<file path="config.mk">
export PLATFORM = ihp-sg13g2
export DESIGN_NAME = wb_arbiter
export DESIGN_NICKNAME = d
export VERILOG_FILES = /design/src/rtl/wb_arbiter.sv
export SDC_FILE = /design/constraint.sdc
export NUM_CORES = 1
export LEC_CHECK = 0
export ABC_AREA = 0
export BUFFER_PORTS_ARGS = -buffer_cell sg13g2_buf_4
export CORE_MARGIN = 24
export CORE_UTILIZATION = 35
export DETAILED_ROUTE_END_ITERATION = 10
export PLACE_DENSITY = 0.9
export SLEW_MARGIN = 20
export SYNTH_ARGS = -nofsm -noshare
export SYNTH_HDL_FRONTEND = slang
export SYNTH_SLANG_ARGS = --single-unit
</file>
<file path="constraint.sdc">
create_clock -name clk -period 2.5 [get_ports clk]
set_input_delay 0.25 -clock clk [delete_from_list [all_inputs] [get_ports clk]]
set_output_delay 0.25 -clock clk [all_outputs]
set_load 0.02 [all_outputs]
</file>
<file path="src/rtl/wb_arbiter.sv">
// Two-master, one-slave Wishbone classic arbiter with round-robin grant,
// per-tenure ownership and a bus timeout that turns a missing ack into err.
module wb_arbiter #(
    parameter int AW      = 32,
    parameter int DW      = 32,
    parameter int TIMEOUT = 16
) (
    input  logic          clk,
    input  logic          rst,

    input  logic          i_m0_cyc,
    input  logic          i_m0_stb,
    input  logic          i_m0_we,
    input  logic [AW-1:0] i_m0_addr,
    input  logic [DW-1:0] i_m0_data,
    output logic [DW-1:0] o_m0_data,
    output logic          o_m0_ack,
    output logic          o_m0_err,

    input  logic          i_m1_cyc,
    input  logic          i_m1_stb,
    input  logic          i_m1_we,
    input  logic [AW-1:0] i_m1_addr,
    input  logic [DW-1:0] i_m1_data,
    output logic [DW-1:0] o_m1_data,
    output logic          o_m1_ack,
    output logic          o_m1_err,

    output logic          o_s_cyc,
    output logic          o_s_stb,
    output logic          o_s_we,
    output logic [AW-1:0] o_s_addr,
    output logic [DW-1:0] o_s_data,
    input  logic [DW-1:0] i_s_data,
    input  logic          i_s_ack,

    output logic [1:0]    o_grant
);

    typedef enum logic [1:0] {
        IDLE,
        BUS0,
        BUS1
    } state_t;

    state_t        state;
    state_t        state_next;
    logic          last;
    logic          last_next;
    logic [7:0]    count;
    logic          err_q;

    logic          own_cyc;
    logic          own_stb;
    logic          own_we;
    logic [AW-1:0] own_addr;
    logic [DW-1:0] own_data;
    logic          staying;
    logic          stalled;
    logic          fire;
    logic          ack;

    // NOTE: every signal gets a default before the case, so no path leaves it unassigned and no latch is inferred.
    always_comb begin
        own_cyc  = 1'b0;
        own_stb  = 1'b0;
        own_we   = 1'b0;
        own_addr = '0;
        own_data = '0;
        case (state)
            BUS0: begin
                own_cyc  = i_m0_cyc;
                own_stb  = i_m0_stb;
                own_we   = i_m0_we;
                own_addr = i_m0_addr;
                own_data = i_m0_data;
            end
            BUS1: begin
                own_cyc  = i_m1_cyc;
                own_stb  = i_m1_stb;
                own_we   = i_m1_we;
                own_addr = i_m1_addr;
                own_data = i_m1_data;
            end
            default: ;
        endcase
    end

    // On a tie the master that did not own the bus last is granted.
    always_comb begin
        state_next = state;
        last_next  = last;
        case (state)
            IDLE: begin
                if (i_m0_cyc && (!i_m1_cyc || last)) begin
                    state_next = BUS0;
                    last_next  = 1'b0;
                end else if (i_m1_cyc) begin
                    state_next = BUS1;
                    last_next  = 1'b1;
                end
            end
            BUS0:    if (!i_m0_cyc) state_next = IDLE;
            BUS1:    if (!i_m1_cyc) state_next = IDLE;
            default: state_next = IDLE;
        endcase
    end

    assign staying = (state != IDLE) && own_cyc;
    assign stalled = o_s_stb && !i_s_ack;
    assign fire    = staying && stalled && (count == 8'(TIMEOUT - 1));

    // NOTE: state registers use non-blocking assignments so every flop samples pre-edge values.
    always_ff @(posedge clk) begin
        if (!rst) begin
            state <= IDLE;
            last  <= 1'b1;
            count <= '0;
            err_q <= 1'b0;
        end else begin
            state <= state_next;
            last  <= last_next;
            err_q <= fire;
            if (!staying || !stalled || fire) count <= '0;
            else                              count <= count + 8'd1;
        end
    end

    // A reset arriving with an in-flight slave ack swallows that ack.
    assign ack = i_s_ack && !err_q && rst;

    assign o_s_cyc   = own_cyc;
    assign o_s_stb   = own_stb && !err_q;
    assign o_s_we    = own_we;
    assign o_s_addr  = own_addr;
    assign o_s_data  = own_data;

    assign o_m0_ack  = (state == BUS0) && ack;
    assign o_m0_err  = (state == BUS0) && err_q;
    assign o_m0_data = (state == BUS0) ? i_s_data : '0;
    assign o_m1_ack  = (state == BUS1) && ack;
    assign o_m1_err  = (state == BUS1) && err_q;
    assign o_m1_data = (state == BUS1) ? i_s_data : '0;

    assign o_grant   = {state == BUS1, state == BUS0};

endmodule

</file>
# Word-level counts from Yosys, hierarchy flattened
# Index checks and enable logic that the tools add are counted.
# W data, S select, Z words.
op_classes:
  n_reduce_logical: 26
  n_eq_ne: 6
  bitwise_logic: 1
  n_addsub: 1
  n_mux: 14
ops:
  columns: ["operator", "n"]
  rows:
  - ["$pmux W32 S2", 2]
  - ["$mux W32", 2]
  - ["$logic_and A1 B1 Y1", 12]
  - ["$add A8 B1 Y8 const B", 1]
  - ["$eq A8 B4 Y1 const B", 1]
  - ["$mux W2", 4]
  - ["$pmux W1 S2", 3]
  - ["$pmux W2 S3", 1]
  - ["$logic_not A1 Y1", 5]
  - ["$ne A2 B2 Y1 const B", 2]
  - ["$reduce_bool A2 Y1", 2]
  - ["$logic_or A1 B1 Y1", 3]
  - ["$ne A3 B3 Y1 const B", 1]
  - ["$reduce_and A3 Y1", 1]
  - ["$eq A2 B1 Y1 const B", 1]
  - ["$eq A2 B2 Y1 const B", 1]
  - ["$logic_not A2 Y1", 1]
  - ["$mux W1", 2]
  - ["$reduce_and A2 Y1", 1]
  - ["$reduce_or A2 Y1", 1]
  - ["$not A1 Y1", 1]
totals:
  input_bits: 169
  wordCells: 52
  out_inout_bits: 137
  register_bits: 12

# Longest topological paths before layout
# Gate-level depths: netlist (run 1).
logic_depth:
  ltp_word: 8
  depth_mapped: 6
  ltp_nobuf: 3

# Least setup slack after synthesis (run 1)
# OpenSTA, ideal clock, no wires.
synth_timing:
  kind: "flip-flop to output port"
  startpoint: "reg state[0]"
  endpoint: "out o_m0_data[12]"
  required_time_ns: 2.250
  arrival_time_ns: 0.836
  stages_incl_launch_ff: 7
  path_buffers: 4
  setup_slack_ns: 1.414
  cell_sequence: "dfrbpq_1 buf_8 nor2b_1 buf_2 buf_2 buf_2 and2_1"
synth_between:
  elab_chain_len: 2
synth_rtl:
  columns: ["element", "line", "text"]
  rows:
  - ["from (decl)", "46", "state_t state;"]
  - ["from (signal assigned)", "121", "state <= state_next;"]
  - ["$eq A2 B1 Y1", "140", "assign o_m0_data = (state == BUS0) ? i_s_data : '0;"]
  - ["$mux W32", "140", null]
  - ["to (decl)", "16", "output logic [DW-1:0] o_m0_data,"]
# No other way between the ends.

# Worst setup path after layout (run 1)
layout_timing:
  startpoint: "reg state[1]"
  endpoint: "out o_s_addr[18]"
layout_between:
  elab_chain_len: 2
  elab_cells_between_ends: 3
  classes_between: "eq/ne: 2; mux: 1"
layout_rtl:
  columns: ["element", "line", "text"]
  rows:
  - ["$eq A2 B2 Y1 / $eq A2 B1 Y1 (equally long branches)", "70", "case (state)"]
  - ["$pmux W32 S2 *", "70", null]
  - ["to (decl)", "32", "output logic [AW-1:0] o_s_addr,"]
# Mark *: on every way between the ends. The rest lies on a longest branch, timed or not.

==> impl_metrics.ini, run 1 <==
[final_layout]
sequential_standard_cell_area_um2 = 588
post-route-cell-area_um2 = 7680
multiInputGateArea_um2 = 1880
antennaDiodeCount = 0
layoutNonFillerInstCount = 623
final_core_utilization = 0.904
fillers = 271
layout-area-overhead-vs-synth_pct = 150
finish.net_count = 794
post_route_cells_drive_above_1_share = 0.494

[placed_design]
gp_congestion = 0.765
numPortBuffers = 305
post-dp-hpwl_mm = 21.4
dpl_cell_area_um2 = 7630
numPlacedInstances = 620

[setup_path]
crit_slowest_cell = nor2b_1
crit_required_ps = 2250
top_cell_family_by_delay_on_the_critical_path = buffers and inverters
critPathCaptureType = output pin
worst_setup_path_start_kind = flop
crit_path_max_incr_delay_ps = 240
timing.critical_path.arrival_ps = 1440
critical-path-top-cell-by-count = buf_1
critical_path.max_fanout = 7
timing.critical_path.buf_inv = 5
crit_chain = nor2b_1 -> buf_1 -> buf_1 -> buf_1 -> a22oi_1 -> inv_1 -> buf_4
path_class = flop to output pin

[global_routing]
grt_max_degree = 9
gr-usage-all-layers = 0.151
antenna_found_initial = 0
grt_pass1_vias = 3250
grt_first_pass_wirelength_mm = 30.7
gr_overflow_total = 0

[route]
detail_route.first_pass.iterations = 5
drt_iter0_drc = 382
drtAntennaViolNets = 0
wirelength_routed_mm = 22.8
detailroute.via_count = 3458
via_per_inst = 5.55
avgRoutedWirePerCell_um = 36.7
remaining_drc_errors = 0

[floorplan]
die_h_um = 142
num_tap_cells = 0
io-pin-count = 306
fp.coreArea_um2 = 8490
die_width_um = 142
die-area_um2 = 20100
start_util = 0.361
placement_rows = 24

[power]
power.density_nw_per_um2 = 111
peakVddDrop_mv = 2.17
p_leak_nw = 159
power_switching_mw = 0.267
pwr-share-clk = 0.099
netSwitchingFraction = 0.315
pwr-share-comb = 0.591
seq_power_share = 0.310
power.internal_mw = 0.581

[sta]
fin_crit_ps = 1690
clock.fmax_ghz = 0.592
final_hold_viol_count = 0
rsz0062_at_grt = false
holdWs_ps = 240
layout_worst_path_cycle_share = 0.676
number_of_max_fanout_violations_in_the_final_report = 0
timing.final.max_slew_violations = 0
fin_skew_ps = 1.23
worstMarginPinSlew_ps = 362
report.final.setup_viol = 0
setup_total_negative_slack_ps = 0
timing.slew.headroom = 0.856

[synth]
syn-mean-instance-area_um2 = 10.5
synth.lib_cells_used.distinct = 24
ys_warn_count = 1
yosysSeqAreaShare = 0.192
synthesis.instances = 292
synth-seq-cells = 12
syn_area_um2 = 3070
ys_dominant_reg_cell = dfrbpq_1

[clock_tree]
clock_sinks = 12
cts_bufs_inserted = 3
post_cts.repair.setup_buffers = 0
cts_tree = built
hold_buf_count_cts = 0
clock_path_buffers = 2
cts_root_buffer = buf_4
cts.reportedPaths.clkPinSlew_ps = 40
h-tree-depth = 1
ctsResizeCount = 0
worstSkewPairLatency_ps = 170

[flow_run]
drv.max_cap_violation_count = 0

[worst_hold_path]
hp-class = input pin to flop

[status]
outcome = completed
cell families (layout without fill, tap and decap cells):
family                 count (synthesis)  in the layout  synth area share
XOR/XNOR                               3              3            0.0142
flip-flops                            12             12             0.192
other                                  1             12           0.00237
buffers and inverters                 95            415             0.192
AND/OR/NAND/NOR                      106            106             0.330
AO/OA/AOI/OAI                         75             75             0.270
power groups by stage:
stage	Sequential, mW	Combinational, mW	Clock [mW]
6_report	0.263	0.501	0.0840
5_1_grt	0.263	0.528	0.0936
4_1_cts	0.263	0.498	0.0851
3_5_place_dp	0.267	0.496	0
3_3_place_gp	0.266	0.482	0
2_1_floorplan	0.267	0.169	0
sequential cells by signal, indices dropped and copies added (netlist names):
| register | flops |
|---|---|
| count | 8 |
| state | 2 |
| err_q | 1 |
| last | 1 |
synth_stat cells, drive strengths merged, types with 4 or more instances:
cell type	n	area (µm²)
inv	71	386
and2	66	599
a22oi	65	705
buf	24	201
dfrbpq	12	588
nand3b	7	88.9
a221oi	5	72.6
nand2	5	36.3
nor3	5	45.4
and3	4	50.8
o21ai	4	36.3
or3	4	50.8
layout make-up:
type                    instances  area share
clock buffers                   3     0.00567
flip-flops and latches         12      0.0766
repair buffers                341       0.611
multi-input cells             184       0.245
inverters                      71      0.0503
tie cells                      12      0.0113
worst paths after layout:
path                                      to  depth (start not counted)  slack (ps)      from
worst max-delay path            o_s_addr[18]                          7         810  state[1]
worst min-delay path                    last                          2         240       rst
worst max register to register         err_q                          4        1230  state[0]
worst min register to register      count[5]                          2         350  count[5]
through the flow:
| step | power, mW | setup WS, ps |
|---|---|---|
| 5_1_grt | 0.885 | 699 |
| 3_3_place_gp | 0.748 | 1110 |
| 4_1_cts | 0.846 | 840 |
| 3_5_place_dp | 0.763 | 1040 |
| 6_report | 0.848 | 810 |
| 2_1_floorplan | 0.436 | 1410 |
metal layers:
metal   track usage  vias up  routed length, µm
Metal2        0.382     1622              11200
Metal4       0.0176        2               1730
Metal3        0.224      207               9890
Metal5            0        -                 36
Metal1            -     1627                  -
cell usage in the layout (no fill, tap or decap):
cell type / instances
a221oi_1: 5
nand2_1: 5
xnor2_1: 2
and3_1: 4
tiehi: 12
buf_4: 308
nand2b_1: 3
a21o_1: 1
buf_1: 36
nand3_1: 3
nor3_1: 5
nand4_1: 2
xor2_1: 1
inv_1: 71
nand3b_1: 7
o21ai_1: 4
nor2_1: 3
a22oi_1: 65
nor2b_1: 3
or3_1: 4
and4_1: 1
dfrbpq_1: 12
and2_1: 66
Note: power is estimated with default switching activity, not from simulation.
==> inputs of run 2 (changes only) <==
--- a/config.mk
+++ b/config.mk
@@ -8,9 +8,9 @@
 export ABC_AREA = 0
 export BUFFER_PORTS_ARGS = -buffer_cell sg13g2_buf_4
 export CORE_MARGIN = 24
-export CORE_UTILIZATION = 35
+export CORE_UTILIZATION = 32
 export DETAILED_ROUTE_END_ITERATION = 10
-export PLACE_DENSITY = 0.9
+export PLACE_DENSITY = 0.83
 export SLEW_MARGIN = 20
 export SYNTH_ARGS = -nofsm -noshare
 export SYNTH_HDL_FRONTEND = slang
==> constraint.sdc (replaced) <==
create_clock -name clk -period 1.6 [get_ports clk]
set_input_delay 0.16 -clock clk [delete_from_list [all_inputs] [get_ports clk]]
set_output_delay 0.16 -clock clk [all_outputs]
set_load 0.02 [all_outputs]
==> run 2 against run 1 <==
Global-route usage fell by 1.1 points. Non-clock buffer count grew 4. Wire length down 0.19%. Clock power grew 51%. Setup slack worse by 700 ps. Clock skew about the same. Final cell count is 0.64% higher. Final area grew 1.1%. Combinational power increased by 58%. Worst hold slack worse by 97 ps. Sequential power is 57% higher. Sequential cell count unchanged. Highest routed layer unchanged.
==> impl_metrics.ini, run 2 (synthesis results as in run 1) <==
[global_routing]
gr-usage-all-layers = 0.139
antenna_found_initial = 0
grt_first_pass_wirelength_mm = 30.7
grt_pass1_vias = 3211
grt_max_degree = 9
gr_overflow_total = 0

[worst_hold_path]
worstHoldEndpoint = last
timing.hold.worst_path_depth = 2
hp-class = input pin to flop
worst_hold_startpoint = rst

[placed_design]
post-dp-hpwl_mm = 21.5
gp_congestion = 0.771
numPortBuffers = 305

[setup_path]
r2r_slack_ps = 360
crit_path_max_incr_delay_ps = 300
critical_path.max_fanout = 8
path_class = flop to output pin
crit_slowest_cell = nor2b_1
crit_required_ps = 1440
r2r_end = err_q
worstSetupStartpoint = state[1]
worst_setup_path_start_kind = flop
critPathCaptureType = output pin
crit_chain = nor2b_1 -> buf_2 -> buf_1 -> a22oi_1 -> inv_1 -> buf_4
worst_r2r_path_depth = 4
reg2reg_from = state[0]
timing.critical_path.arrival_ps = 1330

[clock_tree]
cts_tree = built
cts_root_buffer = buf_4
post_cts.repair.setup_buffers = 0
ctsResizeCount = 0
worstSkewPairLatency_ps = 170
hold_buf_count_cts = 0
cts.reportedPaths.clkPinSlew_ps = 40
cts_bufs_inserted = 3
clock_sinks = 12
h-tree-depth = 1
clock_path_buffers = 2

[floorplan]
io-pin-count = 306
num_tap_cells = 0
die_h_um = 146
die_width_um = 146
die-area_um2 = 21300
placement_rows = 25
fp.coreArea_um2 = 9210
start_util = 0.333

[final_layout]
fillers = 379
final_core_utilization = 0.843
finish.net_count = 798
largest_registers = count: 8 flops, state: 2 flops
mostFrequentLayoutCells = 309 x buf_4, 71 x inv_1, 66 x and2_1
layout.cells.most_common = buf_4
antennaDiodeCount = 0
post_route_cells_drive_above_1_share = 0.509
layout-area-overhead-vs-synth_pct = 153
multiInputGateArea_um2 = 1880
largest_register_ffs = 8
top_register = count
sequential_standard_cell_area_um2 = 588

[flow_run]
drv.max_cap_violation_count = 0

[route]
wl_metal2_mm = 10.9
avgRoutedWirePerCell_um = 36.4
wirelength_routed_mm = 22.8
remaining_drc_errors = 0
detailroute.via_count = 3329
via_per_inst = 5.31
detail_route.first_pass.iterations = 5
total_length_of_routed_metal4_wires_mm = 1.41
wl_metal3_mm = 10.3
drt_iter0_drc = 314
drtAntennaViolNets = 0

[sta]
setup_total_negative_slack_ps = 0
rsz0062_at_grt = false
fin_crit_ps = 1490
report.final.setup_viol = 0
timing.slew.headroom = 0.867
timing.final.max_slew_violations = 0
worstMarginPinSlew_ps = 335
layout_worst_path_cycle_share = 0.934
number_of_max_fanout_violations_in_the_final_report = 0
clock.fmax_ghz = 0.669
fin_skew_ps = 1.08
holdWs_ps = 143
final_hold_viol_count = 0

[power]
p_leak_nw = 189
total_power_mw = 1.33
peakVddDrop_mv = 3.54
power.density_nw_per_um2 = 171

[status]
outcome = completed
==> run 2: cell types whose count changed in the layout (fill, tap and decap cells not counted) <==
cell,before,now
buf_4,308,309
buf_2,0,8
buf_1,36,29
buf_8,0,2
==> run 2: worst max path at each step <==
stage / endpoint / slack, ps / cells past startpoint
6_report: o_s_data[24] / 110 / 6
5_1_grt: o_s_data[24] / 20 / 6
4_1_cts: o_s_data[24] / 120 / 6
3_5_place_dp: o_s_data[24] / 330 / 6
3_3_place_gp: o_s_addr[23] / 370 / 6
2_1_floorplan: o_m0_data[12] / 600 / 6
==> run 2: final cells by class <==
class                      count  share of cell area
clock buffer                   3             0.00561
tie                           12              0.0112
timing repair buffer         345               0.615
inverter                      71              0.0498
sequential                    12              0.0758
multi-input combinational    184               0.243
==> run 2: layer usage <==
layer	global-route usage	vias to the layer above	part of all wire
Metal2	0.339	1546	0.48
Metal4	0.00963	8	0.062
Metal1	-	1635	-
Metal3	0.219	140	0.45
Metal5	0.00416	-	0.0084
==> run 2: per-stage QoR <==
| step | std cells | setup WS [ps] | area (µm²) |
|---|---|---|---|
| after floorplan | 303 | 604 | 3150 |
| after detailed placement | 624 | 329 | 7720 |
| after CTS | 627 | 121 | 7760 |
| after global routing | 627 | 16.1 | 7760 |
| after global placement | 624 | 367 | 7720 |
| final | 627 | 106 | 7760 |
==> run 2: worst max-delay path, delay by kind of cell, from the launching register on <==
family / cells / cell delay [ps]
buffers and inverters: 4 / 540
and+or+nand+nor: 1 / 300
DFF: 1 / 200
AOI/OAI and AO/OA: 1 / 130
==> run 2: report_power, final <==
part / switching, mW / internal [mW]
Combinational: 0.350 / 0.440
Clock: 0.0585 / 0.0689
Sequential: 0.00225 / 0.409
Total: 0.411 / 0.919
==> inputs of run 3 (changes only) <==
==> constraint.sdc (replaced) <==
create_clock -name clk -period 1.66 [get_ports clk]
set_input_delay 0.166 -clock clk [delete_from_list [all_inputs] [get_ports clk]]
set_output_delay 0.166 -clock clk [all_outputs]
set_load 0.02 [all_outputs]
==> run 3 against run 2 <==
Sequential cell count unchanged. Utilization increased by 0.43 points. Worst hold slack improved by 16 ps. Clock skew increased by 3.2 ps. Count of clock-buffer cells in the layout unchanged. Largest cell class unchanged. Non-clock buffer count increased by 3. Critical path depth increased by 1. Die area unchanged. Wire length increased by 0.82%.
==> impl_metrics.ini, run 3 (synthesis results as in run 1) <==
[route]
detail_route.first_pass.iterations = 5
via_per_inst = 5.41
wl_metal2_mm = 11.0
wirelength_routed_mm = 23.0
wl_metal3_mm = 10.4
remaining_drc_errors = 0
detailroute.via_count = 3407
total_length_of_routed_metal4_wires_mm = 1.59
drt_iter0_drc = 309
drtAntennaViolNets = 0
avgRoutedWirePerCell_um = 36.5

[placed_design]
post-dp-hpwl_mm = 21.6
pre_cts_slack_ps = 292
gp_congestion = 0.807
numPortBuffers = 305
dpl_cell_area_um2 = 7750
numPlacedInstances = 627

[global_routing]
grt_pass1_vias = 3172
grt_first_pass_wirelength_mm = 30.8
gr-usage-all-layers = 0.140
gr_overflow_total = 0
antenna_found_initial = 0
grt_max_degree = 9

[clock_tree]
h-tree-depth = 1
cts_root_buffer = buf_4
cts.reportedPaths.clkPinSlew_ps = 50
clock_path_buffers = 2
cts_bufs_inserted = 3
cts_tree = built
clock_sinks = 12
worstSkewPairLatency_ps = 170
hold_buf_count_cts = 0

[final_layout]
layout-area-overhead-vs-synth_pct = 154
layout.cells.most_common = buf_4
top_register = count
largest_register_ffs = 8
antennaDiodeCount = 0
post-route-cell-area_um2 = 7800
post_route_cells_drive_above_1_share = 0.500
final_core_utilization = 0.847
layoutNonFillerInstCount = 630
largest_registers = count: 8 flops, state: 2 flops
fillers = 388
finish.net_count = 801
mostFrequentLayoutCells = 308 x buf_4, 71 x inv_1, 66 x and2_1

[sta]
holdWs_ps = 158
layout_worst_path_cycle_share = 0.921
fin_crit_ps = 1530
report.final.setup_viol = 0
setup_total_negative_slack_ps = 0
rsz0062_at_grt = false
setup_slack_ps = 131
clock.fmax_ghz = 0.654
fin_skew_ps = 4.32
number_of_max_fanout_violations_in_the_final_report = 0
timing.final.max_slew_violations = 0
worstMarginPinSlew_ps = 317
timing.slew.headroom = 0.873
final_hold_viol_count = 0

[power]
p_leak_nw = 186
power.density_nw_per_um2 = 166
total_power_mw = 1.29
peakVddDrop_mv = 2.34

[setup_path]
critPathCaptureType = output pin
worst_r2r_path_depth = 4
worst_setup_path_start_kind = flop
r2r_slack_ps = 440
reg2reg_from = state[1]
critical_path.max_fanout = 8
path_class = flop to output pin
timing.critical_path.arrival_ps = 1360
crit_end = o_s_data[15]
crit_required_ps = 1490
r2r_end = count[6]
worstSetupStartpoint = state[1]

[floorplan]
placement_rows = 25
die_width_um = 146
die-area_um2 = 21300
num_tap_cells = 0
die_h_um = 146
start_util = 0.333
io-pin-count = 306
fp.coreArea_um2 = 9210

[worst_hold_path]
hp-class = input pin to flop
worst_hold_startpoint = rst
timing.hold.worst_path_depth = 2

[status]
outcome = completed

[flow_run]
drv.max_cap_violation_count = 0
run 3: critical path, cell delays in order, from the launching register on:
cell and delay (ps):
dfrbpq_1 180, buf_1 130, nor2b_1 260, buf_8 160, buf_1 160, a22oi_1 120
inv_1 70, buf_4 110
run 3: how the worst min path moves through the flow:
stage / end / slack [ps]
floorplan: last / 250
detailed placement: count[7] / 320
CTS: last / 160
global route: last / 160
global placement: count[7] / 310
finish: last / 160
run 3: layer usage:
metal,global-route usage,vias to the layer above,share of wire
Metal5,0,-,0.000087
Metal4,0.0139,2,0.069
Metal3,0.220,166,0.45
Metal2,0.342,1596,0.48
Metal1,-,1643,-
run 3: area by class of cell:
class                           count  area, µm²  share of cell area
Clock buffer                        3       43.5             0.00558
Inverter                           71        386              0.0495
Tie cell                           12       87.1              0.0112
Timing Repair Buffer              348       4810               0.616
Multi-Input combinational cell    184       1890               0.242
Sequential cell                    12        588              0.0754
run 3: repair_timing:
action,4_1_cts,5_1_grt
setup buffers,0,0
resized for setup,0,1
endpoints found under the setup margin,0,1
hold endpoints to repair,0,0
run 3: power breakdown:
part           total, mW  internal (mW)  switching, mW
Sequential         0.396          0.394        0.00217
Clock              0.128         0.0665         0.0611
Combinational      0.769          0.428          0.341
Total               1.29          0.889          0.404
